**config.mk**
```make
export PLATFORM = ihp-sg13g2
export DESIGN_NAME = ahb_slave_mux
export DESIGN_NICKNAME = d
export VERILOG_FILES = /design/src/rtl/ahb_pkg.sv /design/src/rtl/ahb_default_slave.sv /design/src/rtl/ahb_slave_mux.sv
export SDC_FILE = /design/constraint.sdc
export NUM_CORES = 1
export LEC_CHECK = 0
export ABC_AREA = 0
export BUFFER_PORTS_ARGS = -buffer_cell sg13g2_buf_2
export CORE_MARGIN = 17
export CORE_UTILIZATION = 37
export CTS_BUF_LIST = sg13g2_buf_4 sg13g2_buf_8
export CTS_CLUSTER_DIAMETER = 200
export DETAILED_ROUTE_END_ITERATION = 12
export GPL_ROUTABILITY_DRIVEN = 0
export PLACE_DENSITY = 0.84
export SETUP_SLACK_MARGIN = 0.02
export SLEW_MARGIN = 10
export SYNTH_ARGS = -nofsm -noshare
export SYNTH_HDL_FRONTEND = slang
export SYNTH_SLANG_ARGS = --single-unit
```
**constraint.sdc**
```tcl
create_clock -name HCLK -period 1.36 [get_ports HCLK]
set_input_delay 0.068 -clock HCLK [delete_from_list [all_inputs] [get_ports HCLK]]
set_output_delay 0.068 -clock HCLK [all_outputs]
set_load 0.005 [all_outputs]
```
**src/rtl/ahb_pkg.sv**
```systemverilog
`default_nettype none
// ============================================================================
// Module   : ahb_pkg
// Brief    : AHB transfer/response encodings, data-phase states, slave indices.
// Revision : 1.0
// ============================================================================
package ahb_pkg;

   localparam logic [1:0] c_htrans_idle   = 2'b00;
   localparam logic [1:0] c_htrans_busy   = 2'b01;
   localparam logic [1:0] c_htrans_nonseq = 2'b10;
   localparam logic [1:0] c_htrans_seq    = 2'b11;

   localparam logic c_hresp_okay  = 1'b0;
   localparam logic c_hresp_error = 1'b1;

   // Select-bit positions, shared with the address decoder
   localparam int c_slv0_idx = 0;
   localparam int c_slv1_idx = 1;
   localparam int c_slv2_idx = 2;

   typedef enum logic [2:0] {
      DP_IDLE = 3'd0,
      DP_SLV0 = 3'd1,
      DP_SLV1 = 3'd2,
      DP_SLV2 = 3'd3,
      DP_ERR1 = 3'd4,
      DP_ERR2 = 3'd5
   } dp_state_t;

   function automatic logic trans_active(input logic [1:0] htrans);
      return (htrans == c_htrans_nonseq) || (htrans == c_htrans_seq);
   endfunction

endpackage
`default_nettype wire

```
**src/rtl/ahb_default_slave.sv**
```systemverilog
`default_nettype none
// ============================================================================
// Module   : ahb_default_slave
// Brief    : Answers unmapped transfers with a two-cycle ERROR, OKAY otherwise.
// Revision : 1.0
// ============================================================================
module ahb_default_slave
   import ahb_pkg::*;
(
   input  logic       HCLK,
   input  logic       HRESETn,
   input  logic       HSEL,
   input  logic [1:0] HTRANS,
   input  logic       HREADY,
   output logic       HREADYOUT,
   output logic       HRESP
);

   dp_state_t r_state;
   dp_state_t w_next;

   always_ff @(posedge HCLK or negedge HRESETn) begin
      if (!HRESETn) r_state <= DP_IDLE;
      else          r_state <= w_next;
   end

   always_comb begin
      w_next    = r_state;
      HREADYOUT = 1'b1;
      HRESP     = c_hresp_okay;
      case (r_state)
         DP_ERR1: begin
            HREADYOUT = 1'b0;
            HRESP     = c_hresp_error;
         end
         DP_ERR2: HRESP = c_hresp_error;
         default: ;
      endcase
      // ERR1 stalls the bus, so it must advance on its own
      if (r_state == DP_ERR1)
         w_next = DP_ERR2;
      else if (HREADY)
         w_next = (HSEL && trans_active(HTRANS)) ? DP_ERR1 : DP_IDLE;
   end

endmodule
`default_nettype wire

```
**src/rtl/ahb_slave_mux.sv**
```systemverilog
`default_nettype none
// ============================================================================
// Module   : ahb_slave_mux
// Brief    : AHB read-data/ready/response mux for three slaves plus default slave.
// Revision : 1.0
// ============================================================================
module ahb_slave_mux
   import ahb_pkg::*;
#(
   parameter int DATA_WIDTH = 32,
   parameter int NUM_SLAVES = 3
)(
   input  logic                  HCLK,
   input  logic                  HRESETn,
   input  logic                  HSEL0,
   input  logic                  HSEL1,
   input  logic                  HSEL2,
   input  logic [1:0]            HTRANS,
   input  logic [DATA_WIDTH-1:0] HRDATA0,
   input  logic [DATA_WIDTH-1:0] HRDATA1,
   input  logic [DATA_WIDTH-1:0] HRDATA2,
   input  logic                  HREADYOUT0,
   input  logic                  HREADYOUT1,
   input  logic                  HREADYOUT2,
   input  logic                  HRESP0,
   input  logic                  HRESP1,
   input  logic                  HRESP2,
   output logic [DATA_WIDTH-1:0] HRDATA,
   output logic                  HREADY,
   output logic                  HRESP
);

   logic [NUM_SLAVES-1:0] w_hsel;
   logic                  w_def_hreadyout;
   logic                  w_def_hresp;
   dp_state_t             r_state;
   dp_state_t             w_next;

   assign w_hsel = {HSEL2, HSEL1, HSEL0};

   ahb_default_slave u_default_slave (
      .HCLK      (HCLK),
      .HRESETn   (HRESETn),
      .HSEL      (~|w_hsel),
      .HTRANS    (HTRANS),
      .HREADY    (HREADY),
      .HREADYOUT (w_def_hreadyout),
      .HRESP     (w_def_hresp)
   );

   always_ff @(posedge HCLK or negedge HRESETn) begin
      if (!HRESETn) r_state <= DP_IDLE;
      else          r_state <= w_next;
   end

   always_comb begin
      HRDATA = '0;
      HREADY = w_def_hreadyout;
      HRESP  = w_def_hresp;
      w_next = r_state;
      case (r_state)
         DP_SLV0: begin
            HRDATA = HRDATA0;
            HREADY = HREADYOUT0;
            HRESP  = HRESP0;
         end
         DP_SLV1: begin
            HRDATA = HRDATA1;
            HREADY = HREADYOUT1;
            HRESP  = HRESP1;
         end
         DP_SLV2: begin
            HRDATA = HRDATA2;
            HREADY = HREADYOUT2;
            HRESP  = HRESP2;
         end
         default: ;
      endcase
      // Lowest select index wins if the decoder ever drives more than one
      if (r_state == DP_ERR1)
         w_next = DP_ERR2;
      else if (HREADY) begin
         if      (w_hsel[c_slv0_idx]) w_next = DP_SLV0;
         else if (w_hsel[c_slv1_idx]) w_next = DP_SLV1;
         else if (w_hsel[c_slv2_idx]) w_next = DP_SLV2;
         else if (trans_active(HTRANS)) w_next = DP_ERR1;
         else                         w_next = DP_IDLE;
      end
   end

endmodule
`default_nettype wire

```
==> impl_metrics.yaml, run 1 <==
worst_setup_path:
  max_stage_delay_ns: 0.23
  cpMostUsedCell: "buf_2"
  required_ns: 1.29
  crit_slowest_cell: "dfrbpq_1"
  critPathLaunchType: "register"
  crit_path_cell_trace: "buf_1, buf_2, buf_2, mux2_1, a22oi_1, nor2_1, buf_2"
  critPathCaptureType: "primary output"
  worstPathMaxFanout: 6
  critPathArrivalTime_ns: 1.18
  path_class: "reg -> out"
die:
  core_um2: 4800
  rows: 18
  initial_core_util: 0.391
  ios: 143
  dieWidth_um: 105
  dieArea_um2: 11100
  tapCellCount: 0
  die_y_um: 105
detailed_routing:
  drt_iter0_markers: 81
  ant_nets: 0
  wl_um: 7420
  routedWlPerCell_um: 24.2
  vias: 1589
  drc: 0
  vias_per_cell: 5.19
  dr.pass1.iters: 4
power:
  p_leak_uw: 0.120
  p_clk_frac: 0.052
  p_comb_frac: 0.807
  ir_drop_uv: 6240
  p_sw_frac: 0.412
  powerDensity_nw_per_um2: 705
  power_frac_seq: 0.141
  power.internal_uw: 1350
  p_switching_uw: 944
timing:
  worst_pin_slew_ns: 0.336
  hold_viol_final: 0
  fin_crit_sh: 0.918
  worst_slack_ns: 0.112
  fmax_ghz: 0.801
  post-route-min-period_ns: 1.25
  fin_setup_tns_ns: 0
  rsz0062_at_grt: "true"
  drv_slew: 0
  drv_fanout: 0
  slew_headroom: 0.866
  setup_viol: 0
  clock_skew_ns: 0.000288
synth:
  synthDistinctLibCells: 19
  syn_nets: 261
  ys_seq_area_frac: 0.131
  ys_warn_count: 1
  avgSynthCellArea_um2: 12.4
  synthCells: 152
  ys_ff_latch: 5
  netlist_area_um2: 1880
run:
  maxCapViolCount: 0
cells_and_area:
  final_nets: 416
  layout_commonest_cell: "buf_2"
  fill_cells: 268
  layout-drive-gt1-share: 0.493
  final_cell_mix: "147 x buf_2, 35 x a22oi_1, 35 x nor2_1"
  syn_to_final_growth_pct: 73.0
  diodes: 0
placed_design:
  io_buffers: 141
  dpl_worst_slack_ns: 0.181
  dp_hpwl_um: 6590
cts:
  cts_buffers: 3
  cts.sinks: 5
  cts_root_buffer: "buf_4"
  cts_max_level: 1
  clk_pin_slew_worst_paths_ns: 0.03
  cts_tree: "done"
  cts-hold-fix-buffers: 0
  clockBufferDepth: 2
  clock_latency_ns: 0.16
grt:
  grt_start_max_net_pins: 9
  grt.total_usage: 0.0871
  grt_overflow: 0
  grt_pass1_vias: 1612
  grt_pass1_wl_um: 10800
  grt_antenna_before_repair: 0
outcome:
  status: "complete, no violations"
min_path:
  hold_path.class: "in -> async"
## flip-flops by register name (all words and copies together) (netlist names)
signal / count
u_default_slave.r_state: 2
r_state: 3
## area by class of cell
class	instances	area [um2]	share of cell area
inverters	5	27.2	0.00838
repair buffers	167	1480	0.455
flip-flops and latches	5	245	0.0754
multi-input cells	125	1450	0.446
clock inverters	1	5.44	0.00168
clock buffers	3	43.5	0.0134
## layer usage
layer	vias to the layer above	wire, um	global-route usage
Metal5	-	0	0
Metal4	0	149	0
Metal3	28	3230	0.128
Metal2	693	4040	0.234
Metal1	868	-	-
## timing repair
| action | in CTS | in global routing |
|---|---|---|
| setup buffers | 0 | 0 |
| setup endpoints to repair | 3 | 20 |
| resized for setup | 1 | 4 |
## cells in the mapped netlist
master    instances  area share
buf_1            10       0.039
or2_1             1      0.0048
nor2_1           35        0.14
dfrbpq_1          5        0.13
buf_2             5       0.024
nor2b_1           2      0.0097
nand2b_1          2      0.0097
a21o_1            2       0.014
buf_8             1       0.013
and4_1            1      0.0077
nand3_1           2      0.0097
mux2_1           33        0.32
inv_1             5       0.015
nor2b_2           1      0.0068
o21ai_1           7       0.034
buf_4             1      0.0077
nand2_1           2      0.0077
a22oi_1          35        0.20
nand4_1           2       0.012
## metrics by stage
stage | std cells | power (uW) | cell area (um2) | hold WS, ns | utilization
floorplan | 152 | 1450 | 1880 | 0.165 | -
global placement | 302 | 2110 | 3190 | 0.281 | 0.665
detailed placement | 302 | 2150 | 3190 | 0.281 | 0.665
CTS | 306 | 2280 | 3240 | 0.120 | 0.675
global route | 306 | 2470 | 3250 | 0.124 | 0.677
finish | 306 | 2290 | 3250 | 0.123 | 0.677
## kinds of logic (layout without fill, tap and decap cells)
kind of cell	after synthesis	in the layout	synth area share
compound gates	44	44	0.250
buf+inv	22	176	0.0977
flops	5	5	0.131
mux	33	33	0.319
simple gates	48	48	0.203
## worst max-delay path, delay by kind of cell (launching register included)
kind	cells	cell delay, ns
buffers and inverters	4	0.48
flip-flops	1	0.23
multiplexers	1	0.18
AO/OA/AOI/OAI	1	0.08
AND/OR/NAND/NOR	1	0.04
## final timing paths
| path | cells past startpoint | slack [ns] | start | endpoint |
|---|---|---|---|---|
| min reg2reg | 2 | 0.31 | u_default_slave.r_state[0]$_DFFE_PN0P_ | u_default_slave.r_state[0]$_DFFE_PN0P_ |
| max reg2reg | 6 | 0.16 | r_state[0]$_DFFE_PN0P_ | u_default_slave.r_state[2]$_DFFE_PN0P_ |
| min | 1 | 0.12 | HRESETn | r_state[2]$_DFFE_PN0P_ |
| max | 7 | 0.11 | r_state[0]$_DFFE_PN0P_ | HRDATA[27] |
| max in group asynchronous | 1 | 1.22 | HRESETn | u_default_slave.r_state[0]$_DFFE_PN0P_ |
| min in group HCLK | 3 | 0.13 | HSEL0 | r_state[0]$_DFFE_PN0P_ |
## power by group through the flow
stage	Combinational (uW)	Clock (uW)	Sequential, uW
after floorplan	1140	0	306
after global placement	1790	0	322
after detailed placement	1830	0	324
after CTS	1840	122	322
after global routing	2020	130	326
final	1850	120	322
Note: power is estimated with default switching activity, not from simulation.
==> run 2, diff against run 1 <==
Clock period 1.36 ns to 1.25 ns, I/O delays scaled along.
==> run 2 against run 1 <==
Effect of this change: setup slack improved by 0.019 ns; wire length hardly changed; power up 9.7%; clock power grew 9%; clock-buffer cell count unchanged; global-route usage shrank 0.057 points; via count unchanged; worst hold slack got worse by 0.0061 ns; combinational power is 9% higher; non-clock buffer count decreased by 2; critical endpoint is now HRDATA[22]; highest routed layer unchanged.
==> impl_metrics.yaml, run 2 (synthesized netlist as in run 1, its figures left out) <==
detailed_routing:
  drc: 0
  vias_per_cell: 5.23
  routedWlPerCell_um: 24.4
  ant_nets: 0
  vias: 1589
  wl_um: 7410
  dr.pass1.iters: 4
  drt_iter0_markers: 84
cells_and_area:
  layout-drive-gt1-share: 0.520
  syn_to_final_growth_pct: 73.5
  diodes: 0
  fin_util: 0.679
  largest_reg_flops: 3
  fill_cells: 280
  final_cell_mix: "150 x buf_2, 35 x a22oi_1, 35 x nor2_1"
  final_nets: 414
  largest-register: "r_state"
  top_regs: "r_state: 3 flops, u_default_slave.r_state: 2 flops"
  layout_commonest_cell: "buf_2"
power:
  power_frac_seq: 0.149
  powerDensity_nw_per_um2: 771
  p_switching_uw: 1020
  ir_drop_uv: 7330
  p_comb_frac: 0.799
  fin_total_pwr_uw: 2510
  p_leak_uw: 0.116
  p_sw_frac: 0.404
  p_clk_frac: 0.052
  power.internal_uw: 1500
grt:
  grt_overflow: 0
  grt.total_usage: 0.0865
  grt_start_max_net_pins: 9
  grt_antenna_before_repair: 0
  grt_pass1_wl_um: 10700
  grt_pass1_vias: 1575
die:
  core_um2: 4800
  die_y_um: 105
  rows: 18
  tapCellCount: 0
  dieWidth_um: 105
  initial_core_util: 0.391
  ios: 143
  dieArea_um2: 11100
worst_setup_path:
  worstPathMaxFanout: 8
  critPathArrivalTime_ns: 1.06
  critPathCaptureType: "primary output"
  required_ns: 1.19
  path_class: "reg -> out"
  critPathLaunchType: "register"
run:
  maxCapViolCount: 0
timing:
  worst_pin_slew_ns: 0.231
  fmax_ghz: 0.893
  hold_viol_final: 0
  drv_slew: 0
  clock_skew_ns: 0.000404
  fin_setup_tns_ns: 0
  rsz0062_at_grt: "false"
  fin_crit_sh: 0.895
  drv_fanout: 0
  post-route-min-period_ns: 1.12
  slew_headroom: 0.908
  setup_viol: 0
cts:
  cts-hold-fix-buffers: 0
  postCtsSetupRepairBufs: 0
  cts_max_level: 1
  cts.sinks: 5
  cts_tree: "done"
  cts_root_buffer: "buf_4"
  clockBufferDepth: 2
  cts_resized: 9
  clk_pin_slew_worst_paths_ns: 0.03
  clock_latency_ns: 0.16
  cts_buffers: 3
outcome:
  status: "complete, no violations"
placed_design:
  io_buffers: 141
  dp_hpwl_um: 6550
min_path:
  hold_path.class: "in -> async"
## run 2: path summary, 6_finish.rpt
kind	start	end	slack [ns]	depth (start not counted)
setup / recovery	r_state[0]$_DFFE_PN0P_	HRDATA[22]	0.13	6
hold / removal	HRESETn	r_state[1]$_DFFE_PN0P_	0.12	1
setup reg to reg	r_state[1]$_DFFE_PN0P_	r_state[0]$_DFFE_PN0P_	0.19	6
hold reg to reg	u_default_slave.r_state[0]$_DFFE_PN0P_	u_default_slave.r_state[0]$_DFFE_PN0P_	0.31	2
max in group asynchronous	HRESETn	u_default_slave.r_state[0]$_DFFE_PN0P_	1.11	1
min in group HCLK	HSEL0	r_state[1]$_DFFE_PN0P_	0.13	3
## run 2: through the flow
| step | instances | instance area [um2] | setup slack (ns) | hold WS [ns] |
|---|---|---|---|---|
| 2_1_floorplan | 152 | 1880 | 0.282 | 0.160 |
| 3_3_place_gp | 300 | 3180 | 0.0896 | 0.275 |
| 3_5_place_dp | 300 | 3180 | 0.0528 | 0.278 |
| 4_1_cts | 304 | 3240 | 0.0122 | 0.116 |
| 5_1_grt | 304 | 3260 | 0.0439 | 0.117 |
| 6_report | 304 | 3260 | 0.131 | 0.117 |
## run 2: final cells by class
class                   instances  area, um2  share of cell area
clock buffers                   3       43.5              0.0134
clock inverters                 1       5.44             0.00167
inverters                       5       27.2             0.00835
multi-input cells             125       1450               0.445
flip-flops and latches          5        249              0.0763
repair buffers                165       1480               0.455
## run 2: critical path, cell delays in order, from the launching register on
cell and delay [ns]:
dfrbpq_2 0.23, buf_4 0.14, buf_4 0.13, mux2_1 0.17, a22oi_1 0.09, nor2_1 0.05, buf_2 0.09
## run 2: routing by layer
metal,GRT usage,up-vias,wire [um]
Metal1,-,864,-
Metal2,0.228,696,3950
Metal3,0.131,29,3300
Metal4,0,0,161
Metal5,0,-,0
## run 2: power by group through the flow
stage          sequential, uW  clock (uW)  combinational (uW)
2_1_floorplan             333           0                1240
6_report                  373         131                2010
3_3_place_gp              365           0                1930
4_1_cts                   368         134                1990
3_5_place_dp              370           0                1950
5_1_grt                   384         145                2200
==> run 3, diff against run 2 <==
Settings changed: BUFFER_PORTS_ARGS -buffer_cell sg13g2_buf_2 to unset, CORE_UTILIZATION 37 to 28, DONT_BUFFER_PORTS set to 1, PLACE_DENSITY 0.84 to unset.
==> run 3 against run 2 <==
Effect of this change: highest routed layer unchanged; maximum frequency down 2.3%; sequential share of layout area is 4.5 points higher; critical path depth increased by 1; core utilization down 37 points; flip-flop and latch count is the same; non-clock buffer count is 137 lower; global-route usage shrank 2.7 points; critical path type unchanged; register-to-register slack worse by 0.08 ns; first-iteration DRC count down 11%; combinational power down 22%; wire length is 16% lower.
==> impl_metrics.yaml, run 3 (synthesized netlist as in run 1, its figures left out) <==
worst_setup_path:
  reg2reg_to: "u_default_slave.r_state[2]$_DFFE_PN0P_"
  reg2reg_from: "r_state[0]$_DFFE_PN0P_"
  reg2reg_slack_ns: 0.11
  crit_path_cell_trace: "nor2b_2, buf_1, nand3_1, nand4_1, buf_4, buf_1, buf_1"
  cpMostUsedCell: "buf_1"
  required_ns: 1.19
  critPathArrivalTime_ns: 1.08
  critPathLaunchType: "register"
  worstPathMaxFanout: 7
  crit_slowest_cell: "dfrbpq_1"
  critPathCaptureType: "primary output"
  max_stage_delay_ns: 0.23
  startpoint: "r_state[0]$_DFFE_PN0P_"
  ff2ff_path_depth: 8
  path_class: "reg -> out"
timing:
  fin_crit_sh: 0.916
  setup_viol: 0
  fin_setup_tns_ns: 0
  fmax_ghz: 0.873
  post-route-min-period_ns: 1.15
  slew_headroom: 0.936
  worst_pin_slew_ns: 0.160
  rsz0062_at_grt: "false"
  clock_skew_ns: 0.00163
  drv_fanout: 0
  hold_viol_final: 0
  drv_slew: 0
placed_design:
  dp.cells: 159
  dp_hpwl_um: 5560
  io_buffers: 0
power:
  fin_total_pwr_uw: 2060
  p_switching_uw: 914
  ir_drop_uv: 9250
  powerDensity_nw_per_um2: 1020
  p_comb_frac: 0.765
  p_sw_frac: 0.444
  power_frac_seq: 0.171
  p_clk_frac: 0.064
  p_leak_uw: 0.285
  power.internal_uw: 1140
cells_and_area:
  fill_cells: 453
  finalNonFillerCells: 167
  largest_reg_flops: 3
  top_regs: "r_state: 3 flops, u_default_slave.r_state: 2 flops"
  final_cell_mix: "35 x a22oi_1, 35 x nor2_1, 33 x mux2_1"
  syn_to_final_growth_pct: 7.83
  layout-drive-gt1-share: 0.0958
  largest-register: "r_state"
  multiInputGateArea_um2: 1450
  seqCellArea_um2: 245
  diodes: 0
  final_nets: 277
detailed_routing:
  drc: 0
  vias: 1116
  ant_nets: 0
  routedWlPerCell_um: 37.3
  drt_iter0_markers: 75
  vias_per_cell: 6.68
  wl_um: 6230
  dr.pass1.iters: 4
grt:
  grt_pass1_wl_um: 9090
  grt.total_usage: 0.0600
  grt_overflow: 0
  grt_start_max_net_pins: 9
  grt_pass1_vias: 1215
  grt_antenna_before_repair: 0
die:
  dieWidth_um: 116
  dieArea_um2: 13400
  rows: 21
  core_um2: 6480
  tapCellCount: 0
  ios: 143
  die_y_um: 116
  initial_core_util: 0.290
cts:
  clk_pin_slew_worst_paths_ns: 0.03
  clock_latency_ns: 0.16
  cts_root_buffer: "buf_4"
  cts_tree: "done"
  clockBufferDepth: 2
  cts_max_level: 1
  cts.sinks: 5
  cts_buffers: 3
min_path:
  hold_path_end: "r_state[1]$_DFFE_PN0P_"
  min_path_cells: 2
  hold_path.class: "in -> reg"
  worstHoldStart: "HSEL0"
outcome:
  status: "complete, no violations"
run:
  maxCapViolCount: 0
-- run 3: cell type report --
type | count | area share
Inverter | 5 | 0.0134
Timing Repair Buffer | 28 | 0.125
Multi-Input combinational cell | 125 | 0.716
Clock buffer | 3 | 0.0215
Sequential cell | 5 | 0.121
Clock inverter | 1 | 0.00269
-- run 3: worst max path at each step --
stage	to	slack (ns)	cells after the start
detailed placement	HRDATA[22]	0.12	6
global route	HREADY	0.02	7
finish	HREADY	0.10	7
floorplan	r_state[2]$_DFFE_PN0P_	0.28	7
global placement	HRDATA[20]	0.14	6
CTS	HRDATA[20]	0.02	6
-- run 3: metrics by stage --
stage	hold WS, ns	instance area (um2)	utilization	worst slack, ns
after detailed placement	0.161	1900	0.293	0.121
final	0.0555	2020	0.313	0.105
after CTS	0.0525	1990	0.308	0.0226
after global routing	0.0618	2020	0.313	0.0153
after floorplan	0.160	1880	-	0.282
after global placement	0.161	1900	0.293	0.135
-- run 3: metal layers --
layer	vias up	global-route usage	routed length, um
Metal5	-	0	0
Metal4	0	0	113
Metal3	10	0.104	3010
Metal2	516	0.140	3110
Metal1	590	-	-
-- run 3: power by group through the flow --
stage / combinational [uW] / clock [uW] / sequential [uW]
after detailed placement: 1490 / 0 / 352
final: 1570 / 132 / 351
after global routing: 1730 / 142 / 360
after CTS: 1520 / 136 / 350
after global placement: 1480 / 0 / 351
after floorplan: 1240 / 0 / 333
-- run 3: repair_timing --
action	4_1_cts	5_1_grt
gates cloned	0	0
pin swaps	0	1
endpoints found under the setup margin	14	22
setup buffers	1	1
resized for setup	2	8
hold endpoints to repair	4	0
hold buffers	2	0
-- run 3: critical path: cells and delay by family, from the launching register on --
kind | cells | cell delay, ns
DFF | 1 | 0.23
buffers and inverters | 4 | 0.40
and+or+nand+nor | 3 | 0.30
